This design was run with modified .lib files in place of the original ASAP7 PDK's. Gate delays, capacitances and power were changed (see the excerpt below), so these are not the results of the original ASAP7. The PDK's .lef, .gds and wire RC files are unchanged.

===== config.mk =====
export PLATFORM = asap7
export DESIGN_NAME = iserdes_frame_aligner
export DESIGN_NICKNAME = d
export VERILOG_FILES = /design/src/rtl/iserdes_pkg.sv /design/src/rtl/iserdes_frame_fsm.sv /design/src/rtl/iserdes_frame_aligner.sv
export SDC_FILE = /design/constraint.sdc
export NUM_CORES = 1
export LEC_CHECK = 0
export BUFFER_PORTS_ARGS = -buffer_cell BUFx4_ASAP7_75t_R
export CAP_MARGIN = 10
export CORE_ASPECT_RATIO = 1.25
export CORE_MARGIN = 1
export CORE_UTILIZATION = 52
export CORNER = TC
export DETAILED_ROUTE_END_ITERATION = 16
export GPL_TIMING_DRIVEN = 0
export PLACE_DENSITY = 0.82
export SLEW_MARGIN = 20
export SYNTH_ARGS = -nofsm -noshare
export SYNTH_HDL_FRONTEND = slang
export SYNTH_SLANG_ARGS = --single-unit
export TC_NLDM_LIB_FILES = /design/modified/asap7sc7p5t_AO_RVT_TT_nldm_211120.lib /design/modified/asap7sc7p5t_INVBUF_RVT_TT_nldm_220122.lib /design/modified/asap7sc7p5t_OA_RVT_TT_nldm_211120.lib /design/modified/asap7sc7p5t_SIMPLE_RVT_TT_nldm_211120.lib /design/modified/asap7sc7p5t_SEQ_RVT_TT_nldm_220123.lib

===== constraint.sdc =====
# times in ps, capacitances in fF
create_clock -name clkdiv -period 280 [get_ports clkdiv]
set_input_delay 28 -clock clkdiv [delete_from_list [all_inputs] [get_ports clkdiv]]
set_output_delay 28 -clock clkdiv [all_outputs]
set_load 10 [all_outputs]

===== src/rtl/iserdes_pkg.sv =====
// Shared definitions for the ISERDES2 frame aligner: FSM state encoding,
// counter width and the default frame-lane training pattern.
package iserdes_pkg;

  // Alignment FSM states; encoding is fixed so debug probes can decode it.
  typedef enum logic [2:0] {
    ST_IDLE   = 3'd0,
    ST_CHECK  = 3'd1,
    ST_SLIP   = 3'd2,
    ST_WAIT   = 3'd3,
    ST_LOCKED = 3'd4,
    ST_FAIL   = 3'd5
  } align_state_e;

  // Width of the match / miss / slip / wait counters (all limits are <= 15).
  localparam int CNT_W = 4;

  // Frame-lane word expected when the deserializers are word aligned.
  localparam logic [7:0] DEFAULT_FRAME_PATTERN = 8'hF0;

endpackage


===== src/rtl/iserdes_frame_fsm.sv =====
// Word-alignment trainer: compares the frame lane against the programmed
// pattern, issues bitslip pulses until it matches MATCH_CNT times in a row,
// then watches for MISS_MAX consecutive mismatches to trigger a retrain.
module iserdes_frame_fsm
  import iserdes_pkg::*;
#(
  parameter int         DW            = 8,
  parameter logic [7:0] FRAME_PATTERN = DEFAULT_FRAME_PATTERN,
  parameter int         MATCH_CNT     = 4,
  parameter int         MISS_MAX      = 2,
  parameter int         SLIP_WAIT     = 3
) (
  input  logic          clk_i,
  input  logic          rst_ni,
  input  logic          train_i,
  input  logic [DW-1:0] frame_word_i,
  output logic          bitslip_o,
  output logic          locked_o,
  output logic          lock_next_o,
  output logic          align_err_o
);

  localparam logic [DW-1:0]    PAT        = FRAME_PATTERN[DW-1:0];
  localparam logic [CNT_W-1:0] CNT_ONE    = CNT_W'(1);
  localparam logic [CNT_W-1:0] MATCH_LAST = CNT_W'(MATCH_CNT - 1);
  localparam logic [CNT_W-1:0] MISS_LAST  = CNT_W'(MISS_MAX - 1);
  localparam logic [CNT_W-1:0] WAIT_LAST  = CNT_W'(SLIP_WAIT - 1);
  localparam logic [CNT_W-1:0] SLIP_LIMIT = CNT_W'(DW);

  align_state_e     state_q;
  logic [CNT_W-1:0] match_cnt_q;
  logic [CNT_W-1:0] miss_cnt_q;
  logic [CNT_W-1:0] slip_cnt_q;
  logic [CNT_W-1:0] wait_cnt_q;
  logic             bitslip_q;
  logic             locked_q;
  logic             align_err_q;
  logic             match_s;
  logic             lock_d;

  assign match_s = (frame_word_i == PAT);

  // Next value of the lock flag; shared with the top so dout_valid tracks locked exactly.
  always_comb begin
    lock_d = 1'b0;
    if (train_i && (state_q == ST_CHECK) && match_s && (match_cnt_q == MATCH_LAST)) begin
      lock_d = 1'b1;
    end else if (train_i && (state_q == ST_LOCKED) && !(!match_s && (miss_cnt_q == MISS_LAST))) begin
      lock_d = 1'b1;
    end else begin
      lock_d = 1'b0;
    end
  end

  // Alignment FSM with its counters and registered bitslip/locked/align_err outputs.
  always_ff @(posedge clk_i or negedge rst_ni) begin
    if (!rst_ni) begin
      state_q     <= ST_IDLE;
      match_cnt_q <= '0;
      miss_cnt_q  <= '0;
      slip_cnt_q  <= '0;
      wait_cnt_q  <= '0;
      bitslip_q   <= 1'b0;
      locked_q    <= 1'b0;
      align_err_q <= 1'b0;
    end else begin
      bitslip_q <= 1'b0;
      locked_q  <= lock_d;
      if (!train_i) begin
        // Dropping train wins over everything, including a pending slip.
        state_q     <= ST_IDLE;
        match_cnt_q <= '0;
        miss_cnt_q  <= '0;
        slip_cnt_q  <= '0;
        wait_cnt_q  <= '0;
      end else begin
        case (state_q)
          ST_IDLE: begin
            match_cnt_q <= '0;
            miss_cnt_q  <= '0;
            slip_cnt_q  <= '0;
            wait_cnt_q  <= '0;
            align_err_q <= 1'b0;
            state_q     <= ST_CHECK;
          end
          ST_CHECK: begin
            if (match_s) begin
              if (match_cnt_q == MATCH_LAST) begin
                state_q     <= ST_LOCKED;
                match_cnt_q <= '0;
                miss_cnt_q  <= '0;
                slip_cnt_q  <= '0;
              end else begin
                match_cnt_q <= match_cnt_q + CNT_ONE;
              end
            end else begin
              // The pulse is launched on the edge entering SLIP, unless slips are exhausted.
              match_cnt_q <= '0;
              state_q     <= ST_SLIP;
              bitslip_q   <= (slip_cnt_q != SLIP_LIMIT);
            end
          end
          ST_SLIP: begin
            if (slip_cnt_q == SLIP_LIMIT) begin
              state_q     <= ST_FAIL;
              align_err_q <= 1'b1;
            end else begin
              slip_cnt_q <= slip_cnt_q + CNT_ONE;
              wait_cnt_q <= '0;
              state_q    <= ST_WAIT;
            end
          end
          ST_WAIT: begin
            if (wait_cnt_q == WAIT_LAST) begin
              wait_cnt_q <= '0;
              state_q    <= ST_CHECK;
            end else begin
              wait_cnt_q <= wait_cnt_q + CNT_ONE;
            end
          end
          ST_LOCKED: begin
            if (match_s) begin
              miss_cnt_q <= '0;
            end else if (miss_cnt_q == MISS_LAST) begin
              miss_cnt_q  <= '0;
              match_cnt_q <= '0;
              wait_cnt_q  <= '0;
              state_q     <= ST_CHECK;
            end else begin
              miss_cnt_q <= miss_cnt_q + CNT_ONE;
            end
          end
          ST_FAIL: begin
            state_q <= ST_FAIL;
          end
          default: begin
            state_q <= ST_IDLE;
          end
        endcase
      end
    end
  end

  assign bitslip_o   = bitslip_q;
  assign locked_o    = locked_q;
  assign lock_next_o = lock_d;
  assign align_err_o = align_err_q;

endmodule


===== src/rtl/iserdes_frame_aligner.sv =====
// Multi-channel ISERDES2 frame aligner (clkdiv domain). Trains word alignment
// via the frame lane and assembles each channel's A/B lane words into one
// 2*DW-bit sample. Optional build macro ISERDES_ALIGN_STATS_EN adds saturating
// slip_total / miss_total statistics outputs.
module iserdes_frame_aligner
  import iserdes_pkg::*;
#(
  parameter int         NCH           = 4,
  parameter int         DW            = 8,
  parameter logic [7:0] FRAME_PATTERN = DEFAULT_FRAME_PATTERN,
  parameter int         MATCH_CNT     = 4,
  parameter int         MISS_MAX      = 2,
  parameter int         SLIP_WAIT     = 3
) (
  input  logic                  clkdiv,
  input  logic                  reset_n,
  input  logic                  train,
  input  logic [DW-1:0]         frame_word,
  input  logic [NCH*DW-1:0]     lane_a,
  input  logic [NCH*DW-1:0]     lane_b,
  output logic                  bitslip,
  output logic                  locked,
  output logic                  align_err,
  output logic [NCH*2*DW-1:0]   dout,
  output logic                  dout_valid
`ifdef ISERDES_ALIGN_STATS_EN
  ,
  output logic [7:0]            slip_total,
  output logic [15:0]           miss_total
`endif
);

  logic lock_next_s;
  logic dout_valid_q;

  iserdes_frame_fsm #(
    .DW            (DW),
    .FRAME_PATTERN (FRAME_PATTERN),
    .MATCH_CNT     (MATCH_CNT),
    .MISS_MAX      (MISS_MAX),
    .SLIP_WAIT     (SLIP_WAIT)
  ) u_fsm (
    .clk_i        (clkdiv),
    .rst_ni       (reset_n),
    .train_i      (train),
    .frame_word_i (frame_word),
    .bitslip_o    (bitslip),
    .locked_o     (locked),
    .lock_next_o  (lock_next_s),
    .align_err_o  (align_err)
  );

  for (genvar k = 0; k < NCH; k++) begin : g_ch
    logic [2*DW-1:0] dout_q;

    // Capture {A,B} for this channel; zero whenever the link will not be locked.
    always_ff @(posedge clkdiv or negedge reset_n) begin
      if (!reset_n) begin
        dout_q <= '0;
      end else if (lock_next_s) begin
        dout_q <= {lane_a[k*DW +: DW], lane_b[k*DW +: DW]};
      end else begin
        dout_q <= '0;
      end
    end

    assign dout[k*2*DW +: 2*DW] = dout_q;
  end

  // dout_valid is loaded from the same next-lock term as locked, so they stay identical.
  always_ff @(posedge clkdiv or negedge reset_n) begin
    if (!reset_n) begin
      dout_valid_q <= 1'b0;
    end else begin
      dout_valid_q <= lock_next_s;
    end
  end

  assign dout_valid = dout_valid_q;

`ifdef ISERDES_ALIGN_STATS_EN
  localparam logic [DW-1:0] PAT = FRAME_PATTERN[DW-1:0];

  logic [7:0]  slip_total_q;
  logic [15:0] miss_total_q;

  // Saturating event counters: issued bitslip pulses and frame misses while locked.
  always_ff @(posedge clkdiv or negedge reset_n) begin
    if (!reset_n) begin
      slip_total_q <= 8'd0;
      miss_total_q <= 16'd0;
    end else begin
      if (bitslip && (slip_total_q != 8'hFF)) begin
        slip_total_q <= slip_total_q + 8'd1;
      end else begin
        slip_total_q <= slip_total_q;
      end
      if (locked && (frame_word != PAT) && (miss_total_q != 16'hFFFF)) begin
        miss_total_q <= miss_total_q + 16'd1;
      end else begin
        miss_total_q <= miss_total_q;
      end
    end
  end

  assign slip_total = slip_total_q;
  assign miss_total = miss_total_q;
`endif

endmodule


===== asap7_excerpts/config.mk =====
# Some lines of asap7/config.mk
# A value set with ?= is a default, which the design's own settings replace.
export DONT_USE_CELLS          = *x1p*_ASAP7* *xp*_ASAP7*
export DONT_USE_CELLS          += SDF* ICG*
export IO_PLACER_H             ?= M4
export IO_PLACER_V             ?= M5
export PLACE_DENSITY ?= 0.60
export MIN_ROUTING_LAYER       ?= M2
export MIN_CLK_ROUTING_LAYER   ?= M4
export MAX_ROUTING_LAYER       ?= M7

===== asap7_excerpts/tech.lef =====
# Some lines of asap7/lef/asap7_tech_1x_201209.lef
LAYER M1
  TYPE ROUTING ;
  DIRECTION VERTICAL ;
  PITCH 0.036 ;
  WIDTH 0.018 ;
END M1
LAYER M2
  TYPE ROUTING ;
  DIRECTION HORIZONTAL ;
  WIDTH 0.018 ;
  PITCH 0.045 0.036 ;
END M2
LAYER M3
  TYPE ROUTING ;
  DIRECTION VERTICAL ;
  PITCH 0.036 ;
  WIDTH 0.018 ;
END M3
LAYER M4
  TYPE ROUTING ;
  DIRECTION HORIZONTAL ;
  PITCH 0.048 ;
  WIDTH 0.024 ;
END M4
LAYER M5
  TYPE ROUTING ;
  DIRECTION VERTICAL ;
  PITCH 0.048 ;
  WIDTH 0.024 ;
END M5
LAYER M6
  TYPE ROUTING ;
  DIRECTION HORIZONTAL ;
  PITCH 0.064 ;
  WIDTH 0.032 ;
END M6
LAYER M7
  TYPE ROUTING ;
  DIRECTION VERTICAL ;
  PITCH 0.064 ;
  WIDTH 0.032 ;
  TYPE ROUTING ;
  DIRECTION VERTICAL ;
END M7
# Some lines of asap7/lef/asap7sc7p5t_28_R_1x_220121a.lef
SITE asap7sc7p5t
  CLASS CORE ;
  SIZE 0.054 BY 0.270 ;
END asap7sc7p5t

===== asap7_excerpts/setRC.tcl =====
# Some lines of asap7/setRC.tcl
# kohm/um and fF/um, for estimates until the routed wires are extracted.
set_layer_rc -layer M2 -resistance 4.62311E-02 -capacitance 1.84542E-01
set_layer_rc -layer M3 -resistance 3.63251E-02 -capacitance 1.53955E-01
set_layer_rc -layer M4 -resistance 2.03083E-02 -capacitance 1.89434E-01
set_layer_rc -layer M5 -resistance 1.93005E-02 -capacitance 1.71593E-01
set_layer_rc -layer M6 -resistance 1.18619E-02 -capacitance 1.76146E-01
set_layer_rc -layer M7 -resistance 1.25311E-02 -capacitance 1.47030E-01
set_wire_rc -signal -resistance 3.23151E-02 -capacitance 1.73323E-01
set_wire_rc -clock -resistance 5.13971E-02 -capacitance 1.44549E-01

===== asap7_excerpts/modified/cells.lib =====
/* Modified .lib (not the original ASAP7 values) */
/* Excerpt of the modified library that the flow read. It holds, for a selection of cell families,
   the type with the most total area after synthesis of run 1. It also covers part of the worst
   setup path after layout of run 1. Delay tables are given for some arcs of that path, cut to the
   rows and columns near its slews and loads. The other tables are samples, cut to their first index
   points. Units and nominal conditions, the same in each file, are given once. Everything else is
   left out. */
/* /design/modified/asap7sc7p5t_AO_RVT_TT_nldm_211120.lib (modified) */
library (asap7sc7p5t_AO_RVT_TT_nldm_211120) {
  delay_model : table_lookup;
  capacitive_load_unit (1,ff);
  leakage_power_unit : "1pW";
  time_unit : "1ps";
  voltage_unit : "1V";
  nom_voltage : 0.7;
  lu_table_template (delay_template_7x7_x1) {
    variable_1 : input_net_transition;
    variable_2 : total_output_net_capacitance;
  }
  cell (AO21x1_ASAP7_75t_R) {
    area : 0.08748;
    leakage_power () {
      value : 46.1065;
    }
    pin (Y) {
      direction : output;
      function : "(A1 * A2) + (B)";
    }
    pin (A1) {
      direction : input;
      capacitance : 0.700592;
    }
    pin (A2) {
      direction : input;
      capacitance : 0.718225;
    }
    pin (B) {
      direction : input;
      capacitance : 0.719129;
    }
  }
  cell (AO21x2_ASAP7_75t_R) {
    area : 0.10206;
    pin (Y) {
      direction : output;
      function : "(A1 * A2) + (B)";
      timing () {
        related_pin : "A1";
        timing_sense : positive_unate;
        timing_type : combinational;
        cell_rise (delay_template_7x7_x1) {
          index_1 ("20, 40");
          index_2 ("1.44, 2.88");
          values ( \
            "15.3776, 17.7404", \
            "17.8615, 20.2864" \
          );
        }
      }
    }
    pin (A1) {
      direction : input;
      capacitance : 0.700987;
    }
    pin (A2) {
      direction : input;
      capacitance : 0.720468;
    }
    pin (B) {
      direction : input;
      capacitance : 0.721282;
    }
  }
}
/* /design/modified/asap7sc7p5t_INVBUF_RVT_TT_nldm_220122.lib (modified) */
library (asap7sc7p5t_INVBUF_RVT_TT_nldm_211120) {
  lu_table_template (delay_template_7x7_x1) {
    variable_1 : input_net_transition;
    variable_2 : total_output_net_capacitance;
  }
  power_lut_template (power_template_7x7_x1) {
    variable_1 : input_transition_time;
    variable_2 : total_output_net_capacitance;
  }
  cell (BUFx12f_ASAP7_75t_R) {
    area : 0.26244;
    leakage_power () {
      value : 442.014;
    }
    pin (Y) {
      direction : output;
      function : "A";
    }
    pin (A) {
      direction : input;
      capacitance : 2.20231;
    }
  }
  cell (BUFx4f_ASAP7_75t_R) {
    area : 0.11664;
    pin (Y) {
      direction : output;
      function : "A";
      timing () {
        related_pin : "A";
        timing_sense : positive_unate;
        timing_type : combinational;
        cell_rise (delay_template_7x7_x1) {
          index_1 ("10, 20");
          index_2 ("5.76, 11.52");
          values ( \
            "20.1787, 25.8645", \
            "23.2485, 28.9002" \
          );
        }
      }
    }
    pin (A) {
      direction : input;
      capacitance : 0.943939;
    }
  }
  cell (BUFx6f_ASAP7_75t_R) {
    area : 0.1458;
    pin (Y) {
      direction : output;
      function : "A";
      timing () {
        related_pin : "A";
        timing_sense : positive_unate;
        timing_type : combinational;
        cell_rise (delay_template_7x7_x1) {
          index_1 ("5, 10, 20, 40, 80");
          index_2 ("2.88, 5.76, 11.52, 23.04");
          values ( \
            "13.8076, 16.0838, 20.0811, 27.5516", \
            "15.4347, 17.7062, 21.7093, 29.1791", \
            "18.542, 20.8043, 24.7907, 32.2538", \
            "23.2277, 25.5593, 29.5895, 37.09", \
            "29.6169, 32.0579, 36.1582, 43.6684" \
          );
        }
      }
    }
    pin (A) {
      direction : input;
      capacitance : 1.1307;
    }
  }
  cell (INVx1_ASAP7_75t_R) {
    area : 0.04374;
    leakage_power () {
      value : 40.4155;
    }
    pin (Y) {
      direction : output;
      function : "!A";
      timing () {
        related_pin : "A";
        timing_sense : negative_unate;
        timing_type : combinational;
        cell_rise (delay_template_7x7_x1) {
          index_1 ("5, 10");
          index_2 ("0.72, 1.44");
          values ( \
            "4.69686, 6.69205", \
            "5.91556, 7.89881" \
          );
        }
      }
      internal_power () {
        related_pin : "A";
        rise_power (power_template_7x7_x1) {
          index_1 ("5, 10, 20");
          index_2 ("0.72, 1.44");
          values ( \
            "0.145891, 0.149708", \
            "0.139484, 0.143086", \
            "0.137238, 0.139514" \
          );
        }
      }
    }
    pin (A) {
      direction : input;
      capacitance : 0.712917;
    }
  }
}
/* /design/modified/asap7sc7p5t_OA_RVT_TT_nldm_211120.lib (modified) */
library (asap7sc7p5t_OA_RVT_TT_nldm_211120) {
  lu_table_template (delay_template_7x7_x1) {
    variable_1 : input_net_transition;
    variable_2 : total_output_net_capacitance;
  }
  cell (OAI21x1_ASAP7_75t_R) {
    area : 0.11664;
    leakage_power () {
      value : 64.4391;
    }
    pin (Y) {
      direction : output;
      function : "(!A1 * !A2) + (!B)";
      timing () {
        related_pin : "A1";
        timing_sense : negative_unate;
        timing_type : combinational;
        cell_rise (delay_template_7x7_x1) {
          index_1 ("5, 10, 20");
          index_2 ("0.72, 1.44, 2.88");
          values ( \
            "7.33544, 9.35879, 13.3744", \
            "8.41251, 10.4562, 14.4971", \
            "10.6466, 12.7963, 16.8514" \
          );
        }
      }
    }
    pin (A1) {
      direction : input;
      capacitance : 1.55736;
    }
    pin (A2) {
      direction : input;
      capacitance : 1.3335;
    }
    pin (B) {
      direction : input;
      capacitance : 1.75097;
    }
  }
}
/* /design/modified/asap7sc7p5t_SIMPLE_RVT_TT_nldm_211120.lib (modified) */
library (asap7sc7p5t_SIMPLE_RVT_TT_nldm_211120) {
  lu_table_template (delay_template_7x7_x1) {
    variable_1 : input_net_transition;
    variable_2 : total_output_net_capacitance;
  }
  power_lut_template (power_template_7x7_x1) {
    variable_1 : input_transition_time;
    variable_2 : total_output_net_capacitance;
  }
  cell (AND2x4_ASAP7_75t_R) {
    area : 0.1458;
    pin (Y) {
      direction : output;
      function : "(A * B)";
      timing () {
        related_pin : "A";
        timing_sense : positive_unate;
        timing_type : combinational;
        cell_rise (delay_template_7x7_x1) {
          index_1 ("5, 10, 20");
          index_2 ("2.88, 5.76, 11.52");
          values ( \
            "16.5832, 19.7092, 25.1694", \
            "17.637, 20.7692, 26.2294", \
            "19.6095, 22.7293, 28.1964" \
          );
        }
      }
    }
    pin (A) {
      direction : input;
      capacitance : 1.08419;
    }
    pin (B) {
      direction : input;
      capacitance : 1.0456;
    }
  }
  cell (AND3x2_ASAP7_75t_R) {
    area : 0.10206;
    leakage_power () {
      value : 103.703;
    }
    pin (Y) {
      direction : output;
      function : "(A * B * C)";
      timing () {
        related_pin : "B";
        timing_sense : positive_unate;
        timing_type : combinational;
        cell_rise (delay_template_7x7_x1) {
          index_1 ("10, 20, 40, 80");
          index_2 ("1.44, 2.88");
          values ( \
            "25.2818, 28.9627", \
            "27.3012, 30.9665", \
            "31.1329, 34.8151", \
            "37.1758, 41.0035" \
          );
        }
      }
      timing () {
        related_pin : "C";
        timing_sense : positive_unate;
        timing_type : combinational;
        cell_rise (delay_template_7x7_x1) {
          index_1 ("5, 10");
          index_2 ("2.88, 5.76");
          values ( \
            "28.4343, 34.5666", \
            "29.3193, 35.4254" \
          );
        }
      }
      internal_power () {
        related_pin : "C";
        rise_power (power_template_7x7_x1) {
          index_1 ("5, 10, 20");
          index_2 ("1.44, 2.88, 5.76");
          values ( \
            "0.161123, 0.166288, 0.174274", \
            "0.15799, 0.163188, 0.171122", \
            "0.153173, 0.158393, 0.165831" \
          );
        }
      }
    }
    pin (A) {
      direction : input;
      capacitance : 0.625885;
    }
    pin (B) {
      direction : input;
      capacitance : 0.583853;
    }
    pin (C) {
      direction : input;
      capacitance : 0.619161;
    }
  }
  cell (NAND2x1_ASAP7_75t_R) {
    area : 0.08748;
    leakage_power () {
      value : 72.9884;
    }
    pin (Y) {
      direction : output;
      function : "(!A) + (!B)";
      timing () {
        related_pin : "A";
        timing_sense : negative_unate;
        timing_type : combinational;
        cell_rise (delay_template_7x7_x1) {
          index_1 ("5, 10, 20");
          index_2 ("0.72, 1.44");
          values ( \
            "8.40545, 10.8065", \
            "9.79493, 12.2747", \
            "12.7581, 15.1911" \
          );
        }
      }
    }
    pin (A) {
      direction : input;
      capacitance : 1.0694;
    }
    pin (B) {
      direction : input;
      capacitance : 1.06956;
    }
  }
  cell (NOR2x1_ASAP7_75t_R) {
    area : 0.08748;
    leakage_power () {
      value : 39.3901;
    }
    pin (Y) {
      direction : output;
      function : "(!A * !B)";
      timing () {
        related_pin : "A";
        timing_sense : negative_unate;
        timing_type : combinational;
        cell_rise (delay_template_7x7_x1) {
          index_1 ("5, 10, 20");
          index_2 ("0.72, 1.44, 2.88");
          values ( \
            "5.7926, 7.54369, 10.9934", \
            "6.73104, 8.49596, 11.9636", \
            "8.22103, 10.1849, 13.6711" \
          );
        }
      }
    }
    pin (A) {
      direction : input;
      capacitance : 0.971319;
    }
    pin (B) {
      direction : input;
      capacitance : 0.986665;
    }
  }
  cell (OR3x1_ASAP7_75t_R) {
    area : 0.08748;
    leakage_power () {
      value : 78.0413;
    }
    pin (Y) {
      direction : output;
      function : "(A) + (B) + (C)";
      timing () {
        related_pin : "A";
        timing_sense : positive_unate;
        timing_type : combinational;
        cell_rise (delay_template_7x7_x1) {
          index_1 ("5, 10, 20");
          index_2 ("0.72, 1.44, 2.88");
          values ( \
            "9.97853, 12.2737, 16.6355", \
            "11.2353, 13.5262, 17.8948", \
            "13.3915, 15.688, 20.0615" \
          );
        }
      }
    }
    pin (A) {
      direction : input;
      capacitance : 0.792622;
    }
    pin (B) {
      direction : input;
      capacitance : 0.741103;
    }
    pin (C) {
      direction : input;
      capacitance : 0.741486;
    }
  }
  cell (TIEHIx1_ASAP7_75t_R) {
    area : 0.04374;
    leakage_power () {
      value : 0.464721;
    }
    pin (H) {
      direction : output;
      function : "1";
    }
  }
  cell (XNOR2x2_ASAP7_75t_R) {
    area : 0.16038;
    leakage_power () {
      value : 125.365;
    }
    pin (Y) {
      direction : output;
      function : "(A * B) + (!A * !B)";
      timing () {
        related_pin : "A";
        timing_sense : positive_unate;
        timing_type : combinational;
        when : "B";
        cell_rise (delay_template_7x7_x1) {
          index_1 ("5, 10, 20");
          index_2 ("1.44, 2.88");
          values ( \
            "21.6738, 25.3315", \
            "22.8165, 26.4738", \
            "25.0416, 28.6868" \
          );
        }
      }
    }
    pin (A) {
      direction : input;
      capacitance : 1.05047;
    }
    pin (B) {
      direction : input;
      capacitance : 1.01558;
    }
  }
}
/* /design/modified/asap7sc7p5t_SEQ_RVT_TT_nldm_220123.lib (modified) */
library (asap7sc7p5t_SEQ_RVT_TT_nldm_220123) {
  lu_table_template (delay_template_7x7) {
    variable_1 : input_net_transition;
    variable_2 : total_output_net_capacitance;
  }
  power_lut_template (passive_power_template_7x1) {
    variable_1 : input_transition_time;
  }
  cell (DFFASRHQNx1_ASAP7_75t_R) {
    area : 0.37908;
    leakage_power () {
      value : 147.163;
    }
    pin (QN) {
      direction : output;
      function : "IQN";
      timing () {
        related_pin : "CLK";
        timing_sense : non_unate;
        timing_type : rising_edge;
        cell_rise (delay_template_7x7) {
          index_1 ("20, 40");
          index_2 ("0.72, 1.44, 2.88");
          values ( \
            "52.9841, 57.8742, 65.8883", \
            "58.2285, 63.1036, 71.1279" \
          );
        }
      }
    }
    pin (CLK) {
      direction : input;
      capacitance : 0.555479;
      internal_power () {
        when : "(!D * !RESETN * !SETN * !QN)";
        rise_power (passive_power_template_7x1) {
          index_1 ("5, 10, 20");
          values ( \
            "0.323087, 0.319571, 0.313666" \
          );
        }
      }
    }
    pin (D) {
      direction : input;
      capacitance : 0.674015;
    }
    pin (RESETN) {
      direction : input;
      capacitance : 0.887748;
    }
    pin (SETN) {
      direction : input;
      capacitance : 1.29534;
    }
    ff (IQN,IQNN) {
      clear : "!SETN";
      clocked_on : "CLK";
      next_state : "!D";
      preset : "!RESETN";
    }
  }
}

# results with the modified .lib
; ---- Cells and area after synthesis of run 1, for the excerpt's cell types
[synth_cell_usage]
columns = cell_type, n, total_area_um2
row1 = DFFASRHQNx1, 86, 32.601
row2 = AND3x2, 50, 5.103
row3 = INVx1, 85, 3.718
row4 = BUFx12f, 6, 1.575
row5 = AO21x1, 11, 0.962
row6 = OAI21x1, 8, 0.933
row7 = NAND2x1, 8, 0.700
row8 = OR3x1, 8, 0.700
row9 = NOR2x1, 7, 0.612
row10 = BUFx4f, 5, 0.583
row11 = XNOR2x2, 3, 0.481
row12 = BUFx6f, 3, 0.437
row13 = AND2x4, 1, 0.146
row14 = AO21x2, 1, 0.102
row15 = TIEHIx1, 1, 0.044
row16 = types not in the excerpt (18), 77, 7.669
row17 = all cells, 360, 56.366

; ---- Worst setup path after layout of run 1, arc by arc
; Loads are pin plus wire capacitance. Wire resistance can move a delay away from a plain table lookup.
[layout_path_start]
kind = register -> register
launch_clk_at_ps = 60.9
[layout_path_arcs]
columns = cell_type, pins, edges, wire_delay_in_ps, input_slew_ps, fanout, output_load_fF, arc_delay_ps
row1 = DFFASRHQNx1, CLK->QN, rise->rise, 0.0, 26.7, 1, 1.50, 59.9
row2 = BUFx6f, A->Y, rise->rise, 0.2, 25.3, 9, 8.71, 23.8
row3 = AND2x4, A->Y, rise->rise, 0.8, 17.0, 3, 2.13, 18.2
row4 = AND3x2, C->Y, rise->rise, 0.1, 8.7, 5, 4.25, 31.8
row5 = AO21x2, A1->Y, rise->rise, 0.3, 23.9, 2, 1.86, 16.5
row6 = BUFx6f, A->Y, rise->rise, 0.2, 9.5, 10, 9.15, 19.2
row7 = BUFx4f, A->Y, rise->rise, 1.7, 18.5, 10, 7.86, 24.1
row8 = AND3x2, B->Y, rise->rise, 1.4, 21.7, 1, 1.46, 27.6
[layout_capture]
arrival_time_ps = 286.9
t_required_ps = 326.0
path_slack_ps = 39.1

# results with the modified .lib
==> results.ini, run 1 <==
[synth]
yosysUniqueCellTypes=33
synth_area_um2=56.4
synth_area_leaders=DFFASRHQNx1, AND3x2, INVx1
yosysWarningCount=1
avgSynthCellArea_um2=0.157
synth_cells=360
yosysTopAreaCellShare=0.578
netlist_top_cells_count=DFFASRHQNx1, INVx1, AND3x2
yosysSeqAreaShare=0.578
yosysTopAreaCell=DFFASRHQNx1
async_flop_share=1.00
yosysMostFrequentCell=DFFASRHQNx1
synthFlopType=DFFASRHQNx1
ys_seq_elements=86

[worst_setup_path]
worst_setup_path_end_kind=register
worstPathCellList=BUFx6f, AND2x4, AND3x2, AO21x2, BUFx6f, BUFx4f, AND3x2
critical_path_class=reg2reg
critical_path.slowest_cell=DFFASRHQNx1
max_stage_delay_ps=60
critPathArrivalTime_ps=287
critPathMaxFanout=10
critPathTopFamily=simple AND/OR/NAND/NOR gates
crit_buf_inv=3
cp.required_ps=326
startpoint_type=register
r2r_setup_slack_ps=39

[timing]
grt_setup_unrepaired=no
post-route-period-util=0.861
fin_skew_ps=4.32
timing.setup.tns_ps=0
worst_pin_slew_ps=68.7
slew_headroom=0.785
max_freq_mhz=4150
period_minus_slack_ps=241
slew_viol_final=0
setup_viol=0
final_hold_viol_count=0

[layout]
fin_cells=820
syn_to_final_growth_pct=58.5
fillers=357
drive_above_1_share=0.529
ff_latch_area_um2=32.6
multiInputGateArea_um2=16.7
antenna-diode-count=0
final_nets=806

[placement]
port-buffer-count=142
dp.cells=671
dp_hpwl_um=911
gp_congestion=0.543

[detailed_routing]
first_iter_violations=166
vias=4934
wl_um=1580
drc=0
viasPerCell=6.02
firstDrtPassIters=5
wl_per_cell_um=1.93
drt.antenna.violating_nets=0

[status]
status=completed

[clock_tree]
cts-root-buf=BUFx4
clk_latency_ps=62
clkSlewWorstSetupHoldPaths_ps=27
cts.sinks=86
cts_setup_buffers=0
cts_buffers=9
cts_tree=done
htree_levels=3
clock_path_buffers=2

[floorplanning]
row_count=42
die_h_um=13.6
die_w_um=11.3
dieArea_um2=154
io-pin-count=143
start_util=0.538
core_area_um2=105

[run]
max_cap_violations=0

[power]
p_per_area_nw_per_um2=8360
peakVddDrop_mv=5.94
power_w=0.000747
power_leakage_nw=44.9

[global_route]
gr-total-overflow=0
grt_pass1_wl_um=2020
grt_usage=0.105
grt_pass1_vias=4323
grt_max_degree=87

[hold_path]
min_path_type=in2async

## final timing paths
kind / from / end / depth (start not counted)
worst max-delay path: u_fsm.state_q[1] / g_ch[0].dout_q[1] / 7
worst min-delay path: reset_n / u_fsm.slip_cnt_q[0] / 4
worst max register to register: u_fsm.state_q[1] / g_ch[0].dout_q[1] / 7
worst min register to register: u_fsm.align_err_o / u_fsm.align_err_o / 3
max in group asynchronous: reset_n / g_ch[2].dout_q[10] / 6
min in group clkdiv: train / u_fsm.align_err_o / 4
## cell families after synthesis
kind of cell | Yosys count | synth area share
AND/OR/NAND/NOR | 120 | 0.205
buffers and inverters | 109 | 0.125
flip-flops | 86 | 0.578
AO/OA/AOI/OAI | 41 | 0.0828
XOR/XNOR | 3 | 0.00854
other | 1 | 0.000776
## routing by layer
metal / wire, um / share of wire / track usage
M4: 208 / 0.13 / 0.0323
M7: 0 / 0 / 0
M6: 0 / 0 / 0
M5: 91 / 0.058 / 0.0475
M2: 450 / 0.28 / 0.206
M3: 830 / 0.53 / 0.227
## registers in the layout, summed over array words and instances, names as in the netlist
register,flops
u_fsm.align_err_o,1
g_ch.dout_q,64
u_fsm.state_q,3
u_fsm.locked_o,1
u_fsm.bitslip_o,1
u_fsm.miss_cnt_q,4
u_fsm.slip_cnt_q,4
u_fsm.match_cnt_q,4
u_fsm.wait_cnt_q,4
## tightest hold or removal path: cells and delay by family
family	cells	cell delay, ps
buffers and inverters	4	69
## report_power, final
group,internal (W),leakage (nW),switching [W]
sequential,0.000258,6.19,0.0000100
combinational,0.000110,37.4,0.0000917
clock,0.000136,1.35,0.000141
## cells in the final DEF (no fill, tap or decap), types with 3 or more instances in the layout
cell type | netlist | layout
BUFx4 | 0 | 151
BUFx2 | 6 | 137
DFFASRHQNx1 | 86 | 86
TIEHIx1 | 1 | 86
INVx1 | 85 | 85
AND3x2 | 50 | 50
AND3x1 | 25 | 25
AO21x1 | 11 | 11
NAND2x1 | 8 | 8
OR3x1 | 8 | 8
OAI21x1 | 8 | 8
AND2x2 | 8 | 8
NOR2x1 | 7 | 7
BUFx3 | 2 | 6
BUFx12f | 6 | 6
BUFx4f | 5 | 5
OA211x2 | 5 | 5
AO221x1 | 4 | 4
BUFx6f | 3 | 3
AND4x1 | 3 | 3
OR2x2 | 3 | 3
OR4x1 | 3 | 3
AO32x1 | 3 | 3
AOI21x1 | 3 | 3
XNOR2x2 | 3 | 3
OA21x2 | 3 | 3
BUFx24 | 0 | 3
## stage by stage
step	instance area [um^2]	hold slack [ps]	util	worst slack, ps
after global placement	77.0	52.2	0.736	50.4
final	89.3	4.47	0.853	39.1
after detailed placement	77.0	52.2	0.736	49.3
after floorplan	60.1	8.11	-	62.1
after CTS	84.6	0.0641	0.808	42.8
after global routing	89.3	2.51	0.853	35.3
## what timing repair did
| item | CTS | global route |
|---|---|---|
| hold endpoints to repair | 64 | 94 |
| hold buffers | 78 | 53 |
| resized for setup | 0 | 0 |
## area by class of cell
cell class,count,area share
Timing Repair Buffer,275,0.279
Inverter,87,0.0429
Clock inverter,2,0.00196
Clock buffer,14,0.0191
Tie cell,86,0.0421
Buffer,22,0.0359
Multi-Input combinational cell,164,0.187
Tap cell,84,0.0274
Sequential cell,86,0.365
No activity file was read; power rests on OpenSTA's default activity.
==> run 2: changes to the inputs <==
--- a/config.mk
+++ b/config.mk
@@ -5,15 +5,16 @@
 export SDC_FILE = /design/constraint.sdc
 export NUM_CORES = 1
 export LEC_CHECK = 0
+export ABC_AREA = 1
 export BUFFER_PORTS_ARGS = -buffer_cell BUFx4_ASAP7_75t_R
 export CAP_MARGIN = 10
 export CORE_ASPECT_RATIO = 1.25
 export CORE_MARGIN = 1
-export CORE_UTILIZATION = 52
+export CORE_UTILIZATION = 53
 export CORNER = TC
 export DETAILED_ROUTE_END_ITERATION = 16
 export GPL_TIMING_DRIVEN = 0
-export PLACE_DENSITY = 0.82
+export PLACE_DENSITY = 0.81
 export SLEW_MARGIN = 20
 export SYNTH_ARGS = -nofsm -noshare
 export SYNTH_HDL_FRONTEND = slang
# results with the modified .lib
==> run 2 against run 1 <==
  * Clock skew is 0.21 ps higher
  * Total power is 16% higher
  * Synthesized cell count is 29% higher
  * Cell count is 13% higher
  * Worst setup slack better by 1.2 ps
  * Worst hold slack worse by 3.0 ps
  * Largest cell class unchanged
==> results.ini, run 2 <==
[worst_setup_path]
startpoint_type=register
critical_path_class=reg2reg
cp.required_ps=326  ; about the same
critPathMaxFanout=10  ; unchanged
critPathArrivalTime_ps=285  ; -2 ps
worst_setup_path_end_kind=register

[clock_tree]
cts_tree=done
cts-root-buf=BUFx4
cts_buffers=9  ; unchanged
post_cts_resize_count=0  ; unchanged
clk_latency_ps=61  ; about the same
cts.sinks=86  ; unchanged
htree_levels=3  ; unchanged
clock_path_buffers=2  ; unchanged
clkSlewWorstSetupHoldPaths_ps=28  ; about the same

[layout]
final_nets=908  ; +13%
syn_to_final_growth_pct=52.0
drive_above_1_share=0.445  ; -0.0834
layout_common_cells=INVx1, BUFx4, BUFx2
regMostFlops=g_ch.dout_q
layout_commonest_cell=INVx1
antenna-diode-count=0  ; unchanged
largest_register_ffs=64  ; unchanged

[synth]
yosysTopAreaCell=DFFASRHQNx1
ys_seq_elements=86  ; unchanged
async_flop_share=1.00  ; unchanged
yosysTopAreaCellShare=0.506  ; -0.0723
synth_area_um2=64.4  ; +14%
avgSynthCellArea_um2=0.139  ; -11%
synth_area_leaders=DFFASRHQNx1, NOR2x2, INVx1
yosysUniqueCellTypes=26  ; -21%
yosysMostFrequentCell=INVx1
yosysWarningCount=1  ; unchanged
synth_cells=463  ; +29%
synthFlopType=DFFASRHQNx1
yosysSeqAreaShare=0.506  ; -0.0723
netlist_top_cells_count=INVx1, DFFASRHQNx1, NOR2x1

[detailed_routing]
drt.antenna.violating_nets=0  ; unchanged
vias=4895  ; -0.79%
firstDrtPassIters=3  ; -2
viasPerCell=5.27  ; -12%
wl_per_cell_um=1.66  ; -14%
wl_um=1540  ; -2.3%
drc=0  ; unchanged
first_iter_violations=67  ; -60%

[hold_path]
min_path_type=in2reg

[timing]
max_freq_mhz=4170  ; +0.50%
final_hold_viol_count=0  ; unchanged
slew_viol_final=0  ; unchanged
grt_setup_unrepaired=no
worst_pin_slew_ps=90.4  ; +21.7 ps
setup_viol=0  ; unchanged
fin_skew_ps=4.54  ; +0.213 ps
holdWs_ps=1.52  ; -2.95 ps
post-route-period-util=0.856  ; -0.00425
timing.setup.tns_ps=0  ; unchanged
period_minus_slack_ps=240  ; -1.19 ps
slew_headroom=0.717  ; -0.0677

[floorplanning]
core_area_um2=119  ; +14%
dieArea_um2=170  ; +10%
start_util=0.539  ; +0.00115
io-pin-count=143  ; unchanged
row_count=45  ; +7.1%
die_w_um=11.9  ; +4.8%
die_h_um=14.3  ; +5.0%

[power]
peakVddDrop_mv=5.49  ; -7.5%
p_per_area_nw_per_um2=8880  ; +6.2%
power_leakage_nw=45.1  ; +0.34%

[placement]
gp_congestion=0.529  ; -2.6%
port-buffer-count=142  ; unchanged
dp_hpwl_um=910  ; about the same

[global_route]
grt_pass1_vias=5055  ; +17%
grt_max_degree=87  ; unchanged
grt_usage=0.110  ; +0.00576
gr-total-overflow=0  ; unchanged
grt_pass1_wl_um=2390  ; +19%

[status]
status=completed

[run]
max_cap_violations=0  ; unchanged

==> run 2: metal layers <==
metal,wire length (um),part of all wire,global-route usage
M6,0,0,0
M2,452,0.29,0.215
M7,0,0,0
M4,157,0.10,0.0294
M5,82,0.053,0.0405
M3,851,0.55,0.250
==> run 2: metrics by stage <==
stage | instance area [um^2] | std cells | setup slack, ps | utilization | power, W
3_3_place_gp | 85.2 | 780 | 49.3 | 0.714 | 0.000497
3_5_place_dp | 85.2 | 780 | 47.4 | 0.714 | 0.000500
4_1_cts | 96.4 | 916 | 42.3 | 0.808 | 0.000856
6_report | 97.9 | 928 | 40.2 | 0.820 | 0.000869
5_1_grt | 97.9 | 928 | 32.7 | 0.820 | 0.000891
2_1_floorplan | 68.1 | 548 | 65.3 | - | 0.000446
==> run 2: critical path, stage by stage (launching register included) <==
cell	delay [ps]
DFFASRHQNx1	85
INVx2	15
NOR2x2	10
INVx2	7
NOR2x2	8
INVx2	7
NOR2x2	16
AOI21x1	14
BUFx12f	23
BUFx12f	25
NOR2x2	8
==> run 2: area by class of cell <==
cell class / count / area [um^2]
clock buffers: 14 / 2.23
well taps: 90 / 2.62
repair buffers: 274 / 24.7
clock inverters: 2 / 0.204
fillers: 440 / 21.5
flip-flops and latches: 86 / 32.6
tie cells: 86 / 3.76
inverters: 173 / 7.67
multi-input cells: 192 / 22.1
plain buffers: 11 / 2.04
==> run 2: what timing repair did <==
action / 4_1_cts / 5_1_grt
setup buffers: 0 / 0
hold endpoints to repair: 64 / 26
hold buffers: 120 / 10
==> run 2: logic make-up after synthesis <==
logic type | after synthesis | share of synthesized area
buf+inv | 184 | 0.151
simple gates | 154 | 0.271
flops | 86 | 0.506
compound gates | 31 | 0.0541
xor+xnor | 7 | 0.0174
other cells | 1 | 0.000679
==> run 2: worst paths after layout <==
check | cells past startpoint | endpoint | startpoint | slack, ps
max reg2reg | 10 | g_ch[2].dout_q[11] | u_fsm.state_q[0] | 40
max | 10 | g_ch[2].dout_q[11] | u_fsm.state_q[0] | 40
max in group asynchronous | 5 | g_ch[1].dout_q[10] | reset_n | 205
min | 4 | g_ch[2].dout_q[9] | lane_a[17] | 2
min reg2reg | 1 | u_fsm.align_err_o | u_fsm.align_err_o | 52
min in group asynchronous | 4 | g_ch[3].dout_q[13] | reset_n | 15
==> run 2: report_power, final <==
group	switching [W]	leakage, nW	internal, W	total, W
clock network	0.000149	1.89	0.000187	0.000336
logic	0.000133	37.0	0.000115	0.000248
registers	0.0000170	6.21	0.000268	0.000285
==> run 3: changes to the inputs <==
--- a/config.mk
+++ b/config.mk
@@ -10,11 +10,11 @@
 export CAP_MARGIN = 10
 export CORE_ASPECT_RATIO = 1.25
 export CORE_MARGIN = 1
-export CORE_UTILIZATION = 53
+export CORE_UTILIZATION = 48
 export CORNER = TC
 export DETAILED_ROUTE_END_ITERATION = 16
 export GPL_TIMING_DRIVEN = 0
-export PLACE_DENSITY = 0.81
+export PLACE_DENSITY = 0.78
 export SLEW_MARGIN = 20
 export SYNTH_ARGS = -nofsm -noshare
 export SYNTH_HDL_FRONTEND = slang
==> constraint.sdc (replaced) <==
# times in ps, capacitances in fF
create_clock -name clkdiv -period 215 [get_ports clkdiv]
set_input_delay 21.5 -clock clkdiv [delete_from_list [all_inputs] [get_ports clkdiv]]
set_output_delay 21.5 -clock clkdiv [all_outputs]
set_load 10 [all_outputs]
# results with the modified .lib
==> run 3 against run 2 <==
  * Via count shrank 4.4%
  * Register-to-register slack lost 38 ps
  * Wire length fell by 16%
  * Sequential power increased by 28%
  * Worst setup slack worse by 38 ps
  * Total power rose by 21%
  * Core utilization is 6.3 points lower
  * Sequential cell count unchanged
  * Maximum frequency grew 12%
  * Critical path type unchanged
==> results.ini, run 3 (same netlist as run 2, synthesis figures left out) <==
[global_route]
grt_max_degree=87  ; unchanged
grt_pass1_wl_um=2170  ; -9.2%
gr-total-overflow=0  ; unchanged
grt_usage=0.0904  ; -0.0200
grt_pass1_vias=4862  ; -3.8%

[timing]
slew_viol_final=0  ; unchanged
max_freq_mhz=4690  ; +12%
slew_headroom=0.791  ; +0.0737
period_minus_slack_ps=213  ; -26.6 ps
final_hold_viol_count=0  ; unchanged
grt_setup_unrepaired=yes
worst_pin_slew_ps=66.8  ; -23.6 ps
setup_viol=0  ; unchanged
fin_skew_ps=4.50  ; -0.0348 ps
post-route-period-util=0.991  ; +0.135

[power]
clkPwrFrac=0.323  ; -0.064
p_per_area_nw_per_um2=10600  ; +20%
p_switching_w=0.000373  ; +25%
peakVddDrop_mv=5.14  ; -6.4%
p_int_w=0.000679  ; +19%
power_frac_seq=0.347  ; +0.019
power_leakage_nw=46.4  ; +3.0%
power_w=0.00105  ; +21%
comb_power_share=0.330  ; +0.045
swShare=0.354  ; +0.0106

[layout]
regMostFlops=g_ch.dout_q
drive_above_1_share=0.456  ; +0.0104
largest_register_ffs=64  ; unchanged
fillers=575  ; +31%
syn_to_final_growth_pct=53.9
fin_cells=948  ; +2.2%
antenna-diode-count=0  ; unchanged
layout_common_cells=INVx1, BUFx4, BUFx2
final_nets=925  ; +1.9%
layout_commonest_cell=INVx1
fin_util=0.757  ; -0.0625

[clock_tree]
cts-root-buf=BUFx4
cts_tree=done
cts.sinks=86  ; unchanged
cts_buffers=9  ; unchanged
htree_levels=3  ; unchanged
clkSlewWorstSetupHoldPaths_ps=26  ; -2 ps
clk_latency_ps=60  ; about the same
clock_path_buffers=2  ; unchanged

[worst_setup_path]
worst_setup_path_end_kind=register
critPathLaunch=u_fsm.state_q[1]
startpoint_type=register
cp_num_cells=9  ; -1
ff2ff_path_depth=9  ; -1
critPathTopFamily=buffers and inverters
endpoint=g_ch[2].dout_q[11]
critical_path.slowest_cell=DFFASRHQNx1
r2r_setup_slack_ps=2  ; -38 ps
critical_path_class=reg2reg
r2r-start=u_fsm.state_q[1]
max_stage_delay_ps=58  ; -28 ps
timing.rr.end=g_ch[2].dout_q[11]
crit_buf_inv=4  ; -1
worstPathCellList=BUFx6f, NAND2x2, NOR3x2, INVx3, NOR2x2, AOI21x1, BUFx12f, BUFx12f, NOR2x2
critPathMaxFanout=10  ; unchanged
critPathArrivalTime_ps=258  ; -28 ps
cp.required_ps=260  ; -66 ps

[detailed_routing]
wl_per_cell_um=1.37  ; -18%
dr_wl_m4_um=118  ; -25%
m2_length_um=396  ; -12%
viasPerCell=4.93  ; -6.4%
m3WireLength_um=713  ; -16%
firstDrtPassIters=4  ; +1
vias=4678  ; -4.4%
wl_um=1300  ; -16%
drt.antenna.violating_nets=0  ; unchanged
first_iter_violations=103  ; +54%
drc=0  ; unchanged

[floorplanning]
start_util=0.492  ; -0.0473
die_h_um=15.0  ; +4.4%
die_w_um=12.4  ; +4.2%
dieArea_um2=185  ; +8.8%
row_count=47  ; +4.4%
core_area_um2=131  ; +9.6%
io-pin-count=143  ; unchanged

[placement]
gp_congestion=0.531  ; +0.30%
dp.cells=784  ; +0.51%
port-buffer-count=142  ; unchanged
dp_hpwl_um=904  ; -0.70%

[run]
max_cap_violations=0  ; unchanged

[hold_path]
min_path_type=in2reg

[status]
status=completed

[run 3: changes by cell type in the layout (fill, tap and decap cells not counted)]
cell,delta
BUFx12f,+1
BUFx16f,-1
INVx2,+2
BUFx6f,-2
BUFx2,+3
INVx5,+1
BUFx3,+14
INVx6,-1
INVx4,-1
[run 3: through the flow]
step	setup TNS [ps]	setup slack, ps	area [um^2]	hold WS (ps)
floorplan	0	0.271	68.1	1.61
global placement	-691	-15.4	85.4	44.2
detailed placement	-785	-17.1	85.4	44.1
CTS	0	1.28	97.2	0.0763
global route	-89.1	-4.42	99.1	2.55
finish	0	1.86	99.1	6.27
[run 3: area by class of cell]
cell class	count	area (um^2)	share of cell area
buffer	11	2.04	0.0206
tap	94	2.74	0.0276
multi-input combinational	192	22.1	0.222
clock inverter	3	0.219	0.00221
sequential	86	32.6	0.329
inverter	173	7.67	0.0774
clock buffer	12	1.53	0.0154
tie	86	3.76	0.0379
timing repair buffer	291	26.5	0.267
[run 3: worst min-delay path, stage by stage]
cell     delay (ps)
BUFx4            19
NAND2x1           6
NOR2x1            5
NAND2x1          14
AND3x1           17
[run 3: worst min-delay path by stage]
| stage | slack (ps) | from | to | cells past startpoint |
|---|---|---|---|---|
| after floorplan | 2 | reset_n | g_ch[0].dout_q[0] | 0 |
| after global placement | 44 | lane_a[31] | g_ch[3].dout_q[15] | 3 |
| after detailed placement | 44 | lane_a[24] | g_ch[3].dout_q[8] | 3 |
| after CTS | 0.08 | train | u_fsm.state_q[0] | 4 |
| after global routing | 3 | lane_a[24] | g_ch[3].dout_q[8] | 5 |
| final | 6 | frame_word[7] | u_fsm.bitslip_o | 5 |
[run 3: power by group through the flow]
stage          clock network [W]  logic [W]  registers [W]
2_1_floorplan                  0   0.000201       0.000380
3_3_place_gp                   0   0.000265       0.000382
3_5_place_dp                   0   0.000269       0.000383
4_1_cts                 0.000344   0.000333       0.000365
5_1_grt                 0.000359   0.000364       0.000367
6_report                0.000340   0.000347       0.000365
[run 3: per-layer routing]
| metal | global-route usage | vias up | part of all wire |
|---|---|---|---|
| M1 | - | 1940 | - |
| M2 | 0.174 | 2413 | 0.31 |
| M3 | 0.204 | 246 | 0.55 |
| M4 | 0.0226 | 79 | 0.091 |
| M5 | 0.0379 | 0 | 0.054 |
| M6 | 0 | 0 | 0 |
| M7 | 0 | - | 0 |
[run 3: timing repair]
item / CTS / global route
hold buffers: 128 / 5
cloned: 0 / 1
pin swaps: 1 / 4
resized for setup: 0 / 3
hold endpoints to repair: 64 / 43
setup endpoints to repair: 63 / 52
setup buffers: 8 / 5
